## src/rtl/pa_lsu_sram_pkg.sv

```systemverilog
// Shared types and constants for the LSU SRAM arbiter: FSM states, default geometry,
// requester ids and the 2-way round-robin pick used by the arbiter.
package pa_lsu_sram_pkg;

   localparam int AW_DEF = 10;
   localparam int DW_DEF = 36;

   typedef enum logic {
      ST_CLR  = 1'b0,
      ST_IDLE = 1'b1
   } state_e;

   localparam logic RID_R0 = 1'b0;
   localparam logic RID_R1 = 1'b1;

   // One-hot grant for two requesters; ptr names the side that wins a tie.
   function automatic logic [1:0] rr_pick(input logic [1:0] req, input logic ptr);
      logic [1:0] g;
      g = 2'b00;
      if (req[0] && (!req[1] || ptr == RID_R0)) begin
         g = 2'b01;
      end else if (req[1]) begin
         g = 2'b10;
      end
      return g;
   endfunction

endpackage

```

## src/rtl/pa_lsu_sram_arb_if.sv

```systemverilog
// Requester, clear-control and SRAM macro signals of the LSU SRAM arbiter.
// slave = arbiter side; master = requesters plus the SRAM macro.
interface pa_lsu_sram_arb_if
   import pa_lsu_sram_pkg::*;
#(
   parameter int ADDR_WIDTH = AW_DEF,
   parameter int DATA_WIDTH = DW_DEF
);

   logic                  clr_req;
   logic                  clr_busy;

   logic                  r0_req;
   logic                  r0_wr;
   logic [ADDR_WIDTH-1:0] r0_addr;
   logic [DATA_WIDTH-1:0] r0_wdata;
   logic [DATA_WIDTH-1:0] r0_wmask;
   logic                  r0_gnt;
   logic                  r0_rvld;

   logic                  r1_req;
   logic                  r1_wr;
   logic [ADDR_WIDTH-1:0] r1_addr;
   logic [DATA_WIDTH-1:0] r1_wdata;
   logic [DATA_WIDTH-1:0] r1_wmask;
   logic                  r1_gnt;
   logic                  r1_rvld;

   logic [DATA_WIDTH-1:0] rdata;

   logic [ADDR_WIDTH-1:0] sram_a;
   logic                  sram_cen;
   logic                  sram_gwen;
   logic [DATA_WIDTH-1:0] sram_wen;
   logic [DATA_WIDTH-1:0] sram_d;
   logic [DATA_WIDTH-1:0] sram_q;

   modport slave (
      input  clr_req,
      input  r0_req, r0_wr, r0_addr, r0_wdata, r0_wmask,
      input  r1_req, r1_wr, r1_addr, r1_wdata, r1_wmask,
      input  sram_q,
      output clr_busy,
      output r0_gnt, r0_rvld, r1_gnt, r1_rvld, rdata,
      output sram_a, sram_cen, sram_gwen, sram_wen, sram_d
   );

   modport master (
      output clr_req,
      output r0_req, r0_wr, r0_addr, r0_wdata, r0_wmask,
      output r1_req, r1_wr, r1_addr, r1_wdata, r1_wmask,
      output sram_q,
      input  clr_busy,
      input  r0_gnt, r0_rvld, r1_gnt, r1_rvld, rdata,
      input  sram_a, sram_cen, sram_gwen, sram_wen, sram_d
   );

endinterface

```

## src/rtl/pa_lsu_sram_rr_arb.sv

```systemverilog
// 2-way round-robin arbiter: combinational grant in the request cycle, no grant when en_i=0.
// After any grant the pointer moves to the other requester so a held tie alternates.
module pa_lsu_sram_rr_arb
   import pa_lsu_sram_pkg::*;
(
   input  logic       clk_i,
   input  logic       rst_n_i,
   input  logic [1:0] req_i,
   input  logic       en_i,
   output logic [1:0] gnt_o
);

   logic ptr_q;

   always_comb begin
      gnt_o = 2'b00;
      if (en_i) begin
         gnt_o = rr_pick(req_i, ptr_q);
      end
   end

   always_ff @(posedge clk_i) begin
      if (!rst_n_i) begin
         ptr_q <= RID_R0;
      end else if (gnt_o[0]) begin
         ptr_q <= RID_R1;
      end else if (gnt_o[1]) begin
         ptr_q <= RID_R0;
      end
   end

endmodule

```

## src/rtl/pa_lsu_sram_arb.sv

```systemverilog
// Single-port LSU SRAM controller: zero-fill engine after reset/clr_req, round-robin r0/r1 access.
// Grants and SRAM drive are same-cycle; read data returns one cycle after grant; no grants while clearing.
module pa_lsu_sram_arb
   import pa_lsu_sram_pkg::*;
#(
   parameter int ADDR_WIDTH = AW_DEF,
   parameter int DATA_WIDTH = DW_DEF
) (
   input logic              forever_cpuclk,
   input logic              cpurst_b,
   pa_lsu_sram_arb_if.slave bus
);

   localparam logic [ADDR_WIDTH-1:0] CLR_LAST = {ADDR_WIDTH{1'b1}};

   state_e                state_q;
   logic [ADDR_WIDTH-1:0] clr_cnt_q;
   logic                  clr_busy_q;

   logic [1:0]            req;
   logic [1:0]            gnt;
   logic                  arb_en;
   logic                  acc_vld;
   logic                  sel_wr;
   logic [ADDR_WIDTH-1:0] sel_addr;
   logic [DATA_WIDTH-1:0] sel_wdata;
   logic [DATA_WIDTH-1:0] sel_wmask;

   logic                  cen_d;
   logic                  gwen_d;
   logic [DATA_WIDTH-1:0] wen_d;
   logic [ADDR_WIDTH-1:0] a_d, a_q;
   logic [DATA_WIDTH-1:0] d_d, d_q;

   logic                  rd_pend_q;
   logic                  rd_id_q;
   logic                  rd_pend;
   logic [DATA_WIDTH-1:0] rdata_d, rdata_q;

   // clr_req takes the cycle: the arbiter is muted so a colliding request simply waits.
   assign req    = {bus.r1_req, bus.r0_req};
   assign arb_en = cpurst_b && (state_q == ST_IDLE) && !bus.clr_req;

   pa_lsu_sram_rr_arb u_rr_arb (
      .clk_i   (forever_cpuclk),
      .rst_n_i (cpurst_b),
      .req_i   (req),
      .en_i    (arb_en),
      .gnt_o   (gnt)
   );

   assign acc_vld   = |gnt;
   assign sel_wr    = gnt[1] ? bus.r1_wr    : bus.r0_wr;
   assign sel_addr  = gnt[1] ? bus.r1_addr  : bus.r0_addr;
   assign sel_wdata = gnt[1] ? bus.r1_wdata : bus.r0_wdata;
   assign sel_wmask = gnt[1] ? bus.r1_wmask : bus.r0_wmask;

   assign bus.r0_gnt   = gnt[0];
   assign bus.r1_gnt   = gnt[1];
   assign bus.clr_busy = clr_busy_q;

   always_ff @(posedge forever_cpuclk) begin
      if (!cpurst_b) begin
         state_q    <= ST_CLR;
         clr_cnt_q  <= '0;
         clr_busy_q <= 1'b1;
      end else if (state_q == ST_CLR) begin
         if (bus.clr_req) begin
            clr_cnt_q <= '0;
         end else begin
            clr_cnt_q <= clr_cnt_q + ADDR_WIDTH'(1);
            if (clr_cnt_q == CLR_LAST) begin
               state_q    <= ST_IDLE;
               clr_busy_q <= 1'b0;
            end
         end
      end else if (bus.clr_req) begin
         state_q    <= ST_CLR;
         clr_cnt_q  <= '0;
         clr_busy_q <= 1'b1;
      end
   end

   // Macro is kept deselected while reset is held; A/D park on their last value when idle.
   always_comb begin
      cen_d  = 1'b1;
      gwen_d = 1'b1;
      wen_d  = '1;
      a_d    = a_q;
      d_d    = d_q;
      if (cpurst_b) begin
         if (state_q == ST_CLR) begin
            cen_d  = 1'b0;
            gwen_d = 1'b0;
            wen_d  = '0;
            a_d    = clr_cnt_q;
            d_d    = '0;
         end else if (acc_vld) begin
            cen_d = 1'b0;
            a_d   = sel_addr;
            if (sel_wr) begin
               gwen_d = 1'b0;
               wen_d  = ~sel_wmask;
               d_d    = sel_wdata;
            end
         end
      end
   end

   assign bus.sram_cen  = cen_d;
   assign bus.sram_gwen = gwen_d;
   assign bus.sram_wen  = wen_d;
   assign bus.sram_a    = a_d;
   assign bus.sram_d    = d_d;

   // Q is only meaningful in the cycle after a read; rdata_q keeps it afterwards.
   assign rd_pend     = rd_pend_q && cpurst_b;
   assign rdata_d     = rd_pend ? bus.sram_q : rdata_q;
   assign bus.rdata   = rdata_d;
   assign bus.r0_rvld = rd_pend && (rd_id_q == RID_R0);
   assign bus.r1_rvld = rd_pend && (rd_id_q == RID_R1);

   always_ff @(posedge forever_cpuclk) begin
      if (!cpurst_b) begin
         rd_pend_q <= 1'b0;
         rd_id_q   <= RID_R0;
         rdata_q   <= '0;
         a_q       <= '0;
         d_q       <= '0;
      end else begin
         rd_pend_q <= acc_vld && !sel_wr;
         if (acc_vld) begin
            rd_id_q <= gnt[1] ? RID_R1 : RID_R0;
         end
         rdata_q <= rdata_d;
         a_q     <= a_d;
         d_q     <= d_d;
      end
   end

endmodule

```

## src/flat_wrapper.sv

```systemverilog
// flat-port wrapper written by rule: the top's interface ports become plain ports
module pa_lsu_sram_arb_flat import pa_lsu_sram_pkg::*;
#(
   parameter int ADDR_WIDTH = AW_DEF,
   parameter int DATA_WIDTH = DW_DEF
)
  (forever_cpuclk, cpurst_b, bus_clr_req, bus_r0_req, bus_r0_wr, bus_r0_addr, bus_r0_wdata, bus_r0_wmask, bus_r1_req, bus_r1_wr, bus_r1_addr, bus_r1_wdata, bus_r1_wmask, bus_sram_q, bus_clr_busy, bus_r0_gnt, bus_r0_rvld, bus_r1_gnt, bus_r1_rvld, bus_rdata, bus_sram_a, bus_sram_cen, bus_sram_gwen, bus_sram_wen, bus_sram_d);
  pa_lsu_sram_arb_if #(.ADDR_WIDTH(ADDR_WIDTH), .DATA_WIDTH(DATA_WIDTH)) bus_i ();
  input logic forever_cpuclk;
  input logic cpurst_b;
  input wire logic [$bits(bus_i.clr_req)-1:0] bus_clr_req;
  input wire logic [$bits(bus_i.r0_req)-1:0] bus_r0_req;
  input wire logic [$bits(bus_i.r0_wr)-1:0] bus_r0_wr;
  input wire logic [$bits(bus_i.r0_addr)-1:0] bus_r0_addr;
  input wire logic [$bits(bus_i.r0_wdata)-1:0] bus_r0_wdata;
  input wire logic [$bits(bus_i.r0_wmask)-1:0] bus_r0_wmask;
  input wire logic [$bits(bus_i.r1_req)-1:0] bus_r1_req;
  input wire logic [$bits(bus_i.r1_wr)-1:0] bus_r1_wr;
  input wire logic [$bits(bus_i.r1_addr)-1:0] bus_r1_addr;
  input wire logic [$bits(bus_i.r1_wdata)-1:0] bus_r1_wdata;
  input wire logic [$bits(bus_i.r1_wmask)-1:0] bus_r1_wmask;
  input wire logic [$bits(bus_i.sram_q)-1:0] bus_sram_q;
  output wire logic [$bits(bus_i.clr_busy)-1:0] bus_clr_busy;
  output wire logic [$bits(bus_i.r0_gnt)-1:0] bus_r0_gnt;
  output wire logic [$bits(bus_i.r0_rvld)-1:0] bus_r0_rvld;
  output wire logic [$bits(bus_i.r1_gnt)-1:0] bus_r1_gnt;
  output wire logic [$bits(bus_i.r1_rvld)-1:0] bus_r1_rvld;
  output wire logic [$bits(bus_i.rdata)-1:0] bus_rdata;
  output wire logic [$bits(bus_i.sram_a)-1:0] bus_sram_a;
  output wire logic [$bits(bus_i.sram_cen)-1:0] bus_sram_cen;
  output wire logic [$bits(bus_i.sram_gwen)-1:0] bus_sram_gwen;
  output wire logic [$bits(bus_i.sram_wen)-1:0] bus_sram_wen;
  output wire logic [$bits(bus_i.sram_d)-1:0] bus_sram_d;
  assign bus_i.clr_req = bus_clr_req;
  assign bus_i.r0_req = bus_r0_req;
  assign bus_i.r0_wr = bus_r0_wr;
  assign bus_i.r0_addr = bus_r0_addr;
  assign bus_i.r0_wdata = bus_r0_wdata;
  assign bus_i.r0_wmask = bus_r0_wmask;
  assign bus_i.r1_req = bus_r1_req;
  assign bus_i.r1_wr = bus_r1_wr;
  assign bus_i.r1_addr = bus_r1_addr;
  assign bus_i.r1_wdata = bus_r1_wdata;
  assign bus_i.r1_wmask = bus_r1_wmask;
  assign bus_i.sram_q = bus_sram_q;
  assign bus_clr_busy = bus_i.clr_busy;
  assign bus_r0_gnt = bus_i.r0_gnt;
  assign bus_r0_rvld = bus_i.r0_rvld;
  assign bus_r1_gnt = bus_i.r1_gnt;
  assign bus_r1_rvld = bus_i.r1_rvld;
  assign bus_rdata = bus_i.rdata;
  assign bus_sram_a = bus_i.sram_a;
  assign bus_sram_cen = bus_i.sram_cen;
  assign bus_sram_gwen = bus_i.sram_gwen;
  assign bus_sram_wen = bus_i.sram_wen;
  assign bus_sram_d = bus_i.sram_d;
  pa_lsu_sram_arb #(.ADDR_WIDTH(ADDR_WIDTH), .DATA_WIDTH(DATA_WIDTH)) u_core (.forever_cpuclk(forever_cpuclk), .cpurst_b(cpurst_b), .bus(bus_i));
endmodule
```

## config.mk

```make
export PLATFORM = asap7
export DESIGN_NAME = pa_lsu_sram_arb_flat
export DESIGN_NICKNAME = d
export VERILOG_FILES = /design/src/rtl/pa_lsu_sram_pkg.sv /design/src/rtl/pa_lsu_sram_arb_if.sv /design/src/rtl/pa_lsu_sram_rr_arb.sv /design/src/rtl/pa_lsu_sram_arb.sv /design/src/flat_wrapper.sv
export SDC_FILE = /design/constraint.sdc
export NUM_CORES = 1
export LEC_CHECK = 0
export BUFFER_PORTS_ARGS = -buffer_cell BUFx2_ASAP7_75t_R
export CORE_MARGIN = 1.5
export CORE_UTILIZATION = 49
export CORNER = WC
export CTS_BUF_LIST = BUFx8_ASAP7_75t_R
export DETAILED_ROUTE_END_ITERATION = 12
export GPL_TIMING_DRIVEN = 0
export PLACE_DENSITY = 0.86
export SLEW_MARGIN = 5
export SYNTH_ARGS = -nofsm -noshare
export SYNTH_HDL_FRONTEND = slang
export SYNTH_SLANG_ARGS = --single-unit
```

## constraint.sdc

```tcl
# times in ps, capacitances in fF
create_clock -name forever_cpuclk -period 940 [get_ports forever_cpuclk]
set_input_delay 94 -clock forever_cpuclk [delete_from_list [all_inputs] [get_ports forever_cpuclk]]
set_output_delay 94 -clock forever_cpuclk [all_outputs]
set_load 1 [all_outputs]
```

==> results.ini, run 1 <==
[placement]
routabilityCongestion=0.613
dpl_cell_area_um2=124
dpl.hpwl_um=2320
pre_cts_ws_ps=316
port_buffers=331

[synthesis]
ys_ff_latch=97
syn_area_um2=96.7
synthTopCellsByArea=DFFHQNx1 (29%), NAND2x1 (12%), BUFx2 (9.5%)
netlist-cell-type-count=29
syn_inst=806
synth_top_area_share_pct=29.2
yosysTopAreaCell=DFFHQNx1
syn-mean-instance-area_um2=0.120
ys_warn_count=1
seq_area_frac_synth_pct=29.2
synth.net_count=1013

[route]
vias=8857
dr.pass1.iters=5
routed_wl_um=2860
post_drt_via_cell_ratio=7.06
drtAntennaViolNets=0
wl_per_cell_um=2.28
drt_iter0_markers=197
drcViolationCount=0

[job]
maxCapViolations=0

[clock_tree]
ctsRootBufferMaster=BUFx8
cts_buffer_depth=2
cts_resized=0
cts.clk_slew.worst_paths_ps=30
clk_latency_ps=81
cts_num_sinks=97
cts_made_buffers=9
cts.htree.levels=3
ctsHoldBuffers=0
cts_setup_buffers=0
cts_tree=done

[final_layout]
antennaDiodeCount=0
mostFrequentLayoutCell=BUFx2
area_growth_pct=30.8
layout_common_cells=BUFx2 (457), NAND2x1 (134), DFFHQNx1 (97)
layout-drive-gt1-share_pct=54.9
n_fill_cell=1089
design_area_um2=127
nNetsFinal=1355

[critical_path]
endpoint_kind=output port
cp.required_ps=846
cp-start-kind=flop
cp.arrival_ps=588
critical_path_class=flop to output port
path_max_fanout=10

[global_routing]
grt_pass1_vias=8299
grt_use_m4_pct=6.80
grt_use_total_pct=11.6
grt.busiest_layer=M2
grt_pass1_wl_um=4270
m2_usage_pct=23.1
use_m3_pct=21.6
overflow=0
grt_max_degree=19

[sta]
slew_viol_final=0
fin_ws_ps=258
relSlewSlack_pct=57.6
rsz0062_at_grt=false
final.setup.tns_ps=0
fin_crit_sh_pct=72.6
hold_viol=0
fin_crit_ps=682
tightest_slew_ps=136
max_freq_ghz=1.47
setup_violations=0
finalClockSkew_ps=5.42

[power_and_ir_drop]
powerDensity_mw_per_mm2=1550
vdd_ir_drop_max_mv=0.659
p_leak_nw=1890
total_power_uw=196

[outcome]
status=finished clean

[die]
dieArea_um2=291
num_rows=51
ios=332
core_area_um2=193
die_y_um=17.0
die_w_um=17.0
initial_utilization_pct=50.2

[hold_path]
min-delay-path-class=primary input to flop

final timing paths:
kind,slack (ps),from,end,cells after the start
setup / recovery,258,u_core.u_rr_arb.ptr_q,bus_sram_wen[31],10
hold / removal,40,bus_r0_wr,u_core.rd_pend_q,2
setup reg to reg,447,u_core.u_rr_arb.ptr_q,u_core.d_q[24],9
hold reg to reg,90,u_core.clr_cnt_q[0],u_core.a_q[0],1
cells by family after synthesis:
group / share of synthesized area, %
compound gates: 32.2
simple gates: 25.2
flops: 29.2
buf+inv: 12.8
xor+xnor: 0.498
metal layers:
layer | wire length [µm] | part of all wire [%] | up-vias
M3 | 1240 | 43 | 695
M2 | 932 | 33 | 4533
M1 | - | - | 3422
M7 | 0 | 0 | -
M4 | 453 | 16 | 207
M6 | 0 | 0 | 0
M5 | 235 | 8.2 | 0
through the flow:
stage | hold WS, ps | std cells | utilization [%]
2_1_floorplan | 84.8 | 806 | -
3_3_place_gp | 91.1 | 1239 | 64.3
3_5_place_dp | 91.1 | 1239 | 64.3
4_1_cts | 38.3 | 1255 | 65.7
5_1_grt | 37.2 | 1255 | 65.7
6_report | 40.0 | 1255 | 65.7
where the power goes:
part           internal (mW)  switching [mW]  leakage [nW]
combinational         0.0180          0.0123          1610
sequential            0.0961        0.000183           244
clock                 0.0297          0.0377          42.7
total                  0.144          0.0502          1890
flip-flops by register name (all words and copies together) (netlist names):
register and cells:
u_core.rdata_q 36, u_core.d_q 36, u_core.state_q 1, u_core.rd_pend_q 1
u_core.u_rr_arb.ptr_q 1, u_core.a_q 10, u_core.bus.clr_busy 1, u_core.clr_cnt_q 10
u_core.rd_id_q 1
worst max-delay path, cell delays in order, from the launching register on:
cell      delay (ps)
DFFHQNx1          90
AND2x2            50
OR5x1             92
INVx2             24
BUFx4f            41
BUFx6f            41
BUFx6f            40
NAND2x1           17
AO32x1            47
BUFx2             30
BUFx2             30
synthesized netlist by cell type, drive strengths merged:
library cell,instances
OR3,5
AOI21,48
OA211,37
NAND2,135
XOR2,3
OAI21,16
NOR2,38
BUF,145
OAI22,36
DFFHQN,97
OR5,3
OR2,5
INV,12
AND2,81
OR4,1
AO21,77
AOI211,1
AND3,8
OA21,1
OA22,10
AND4,1
AO221,10
AO32,36
final cells by class:
cell class / count / area [µm²] / share of cell area [%]
plain buffers: 145 / 11.8 / 9.33
clock buffers: 9 / 1.57 / 1.24
clock inverters: 7 / 1.14 / 0.899
inverters: 12 / 0.569 / 0.449
multi-input cells: 552 / 56.0 / 44.3
flip-flops and latches: 97 / 28.3 / 22.4
well taps: 102 / 2.97 / 2.35
repair buffers: 331 / 24.1 / 19.1
No activity file was read; power rests on OpenSTA's default activity.
==> run 2: changes to the inputs <==
--- a/config.mk
+++ b/config.mk
@@ -5,6 +5,7 @@
 export SDC_FILE = /design/constraint.sdc
 export NUM_CORES = 1
 export LEC_CHECK = 0
+export ABC_AREA = 1
 export BUFFER_PORTS_ARGS = -buffer_cell BUFx2_ASAP7_75t_R
 export CORE_MARGIN = 1.5
 export CORE_UTILIZATION = 49
@@ -12,7 +13,7 @@
 export CTS_BUF_LIST = BUFx8_ASAP7_75t_R
 export DETAILED_ROUTE_END_ITERATION = 12
 export GPL_TIMING_DRIVEN = 0
-export PLACE_DENSITY = 0.86
+export PLACE_DENSITY = 0.85
 export SLEW_MARGIN = 5
 export SYNTH_ARGS = -nofsm -noshare
 export SYNTH_HDL_FRONTEND = slang
==> constraint.sdc (replaced) <==
# times in ps, capacitances in fF
create_clock -name forever_cpuclk -period 670 [get_ports forever_cpuclk]
set_input_delay 67 -clock forever_cpuclk [delete_from_list [all_inputs] [get_ports forever_cpuclk]]
set_output_delay 67 -clock forever_cpuclk [all_outputs]
set_load 1 [all_outputs]
==> run 2 against run 1 <==
Compared with the run above: utilization decreased by 1.1 points; synthesized area increased by 3.5%; non-clock buffer count decreased by 78; hold slack got worse by 12 ps; clock power increased by 32%; sequential share of layout area decreased by 0.48 points; global-route usage decreased by 0.71 points; routed wire length decreased by 5.2%; combinational power increased by 20%; highest routed layer unchanged.
==> results.ini, run 2 <==
[power_and_ir_drop]
powerDensity_mw_per_mm2=2030
p_seq_share_pct=51.6
vdd_ir_drop_max_mv=0.913
p_clk_share_pct=33.8
power.net_switching_uw=63.1
pwr-share-comb_pct=14.6
switching_share_pct=24.0
p_leak_nw=1850
total_power_uw=263
intPower_uw=198

[clock_tree]
cts_made_buffers=9
ctsHoldBuffers=0
cts_resized=0
cts.clk_slew.worst_paths_ps=27
cts_setup_buffers=0
clk_latency_ps=79
cts_num_sinks=97
cts_buffer_depth=2
ctsRootBufferMaster=BUFx8
cts_tree=done
cts.htree.levels=3

[sta]
slew_viol_final=0
final.setup.tns_ps=0
fin_crit_ps=643
fin_ws_ps=27.2
fin_crit_sh_pct=95.9
setup_violations=0
tightest_slew_ps=204
max_freq_ghz=1.56
finalClockSkew_ps=4.80
holdWs_ps=27.9
relSlewSlack_pct=36.3
rsz0062_at_grt=false
hold_viol=0

[critical_path]
cp.arrival_ps=576
endpoint_kind=output port
critical_path_class=flop to output port
path_max_fanout=10
cp-start-kind=flop
cp.required_ps=603

[route]
wl_per_cell_um=2.03
dr.pass1.iters=6
wl_m3_um=1120
drcViolationCount=0
wl_m2_um=996
routed_wl_um=2710
drt_iter0_markers=115
m4_length_um=423
drtAntennaViolNets=0
vias=8564
post_drt_via_cell_ratio=6.42

[synthesis]
netlist-cell-type-count=28
yosysTopAreaCell=DFFHQNx1
synth_commonest_cells=NAND2x1 (133), OAI21x1 (126), INVx1 (106)
synth_top_area_share_pct=28.3
synth.most_common_cell=NAND2x1
synth_fa_ha_area_share_pct=0
synth-compound-area-share_pct=31.8
synth-simple-area-share_pct=29.7
syn_area_um2=100
synth.net_count=1092
synth_comb_area_leader=compound AO/OA/AOI/OAI gates
async_reset_ff_share_pct=0
ys_ff_latch=97
syn-mean-instance-area_um2=0.113
ys.flop_type=DFFHQNx1
syn_inst=885
synthTopCellsByArea=DFFHQNx1 (28%), OAI21x1 (15%), NAND2x1 (12%)
ys_warn_count=1
synth_xor_xnor_area_share_pct=0
seq_area_frac_synth_pct=28.3

[global_routing]
grt_max_degree=16
grt_pass1_wl_um=4220
overflow=0
grt_use_total_pct=10.9
grt_pass1_vias=8176

[die]
dieArea_um2=299
num_rows=52
initial_utilization_pct=50.0
core_area_um2=200
ios=332
die_w_um=17.3
die_y_um=17.3

[outcome]
status=finished clean

[final_layout]
design_area_um2=129
regArea_um2=28.3
layout-drive-gt1-share_pct=44.7
largestRegisters=u_core.d_q x36, u_core.rdata_q x36
layout_common_cells=BUFx2 (383), NAND2x1 (133), OAI21x1 (126)
multiInputGateArea_um2=61.6
area_growth_pct=29.2
nNetsFinal=1433
antennaDiodeCount=0
fin_cells=1333
mostFrequentLayoutCell=BUFx2
n_fill_cell=1126
fin_util_pct=64.6

[placement]
dpl_cell_area_um2=127
routabilityCongestion=0.551
place_inst=1319
port_buffers=330
dpl.hpwl_um=2300
pre_cts_ws_ps=106

[job]
maxCapViolations=0

[hold_path]
min-delay-path-class=primary input to flop

==> run 2: worst paths after layout <==
path,start,end,slack (ps),cells past startpoint
hold reg to reg,u_core.bus.clr_busy,u_core.bus.clr_busy,77,1
setup reg to reg,u_core.state_q,u_core.d_q[9],194,9
hold / removal,bus_r0_wr,u_core.rd_pend_q,28,3
setup / recovery,u_core.state_q,bus_sram_wen[28],27,10
==> run 2: power by group through the flow <==
stage / combinational, mW / clock [mW] / sequential (mW)
final: 0.0383 / 0.0888 / 0.135
after global routing: 0.0402 / 0.0938 / 0.135
after CTS: 0.0385 / 0.0897 / 0.136
after detailed placement: 0.0384 / 0 / 0.140
after global placement: 0.0382 / 0 / 0.140
after floorplan: 0.0160 / 0 / 0.140
==> run 2: cell type report <==
cell class	instances	share of cell area [%]
Timing Repair Buffer	330	18.6
Sequential cell	97	21.9
Buffer	68	4.21
Inverter	108	3.69
Clock inverter	4	0.282
Clock buffer	10	1.35
Multi-Input combinational cell	612	47.6
Tap cell	104	2.35
==> run 2: kinds of logic (layout without fill, tap and decap cells) <==
logic type,Yosys count,count (layout)
flip-flops,97,97
AO/OA/AOI/OAI,279,279
buffers and inverters,176,520
AND/OR/NAND/NOR,333,333
==> run 2: critical path, stage by stage (launching register included) <==
cell and delay, ps:
DFFHQNx1 81, BUFx6f 36, NOR2x2 26, NAND3x2 50, NOR2x2 45, INVx1 41
BUFx3 58, BUFx2 61, AO21x1 37, OAI22x1 18, BUFx2 37
==> run 2: layer usage <==
| metal | global-route usage [%] | part of all wire [%] | up-vias |
|---|---|---|---|
| M1 | - | - | 3502 |
| M2 | 24.0 | 37 | 4301 |
| M3 | 18.8 | 41 | 596 |
| M4 | 6.69 | 16 | 165 |
| M5 | 4.26 | 6.5 | 0 |
| M6 | 0 | 0 | 0 |
| M7 | 0 | 0 | - |
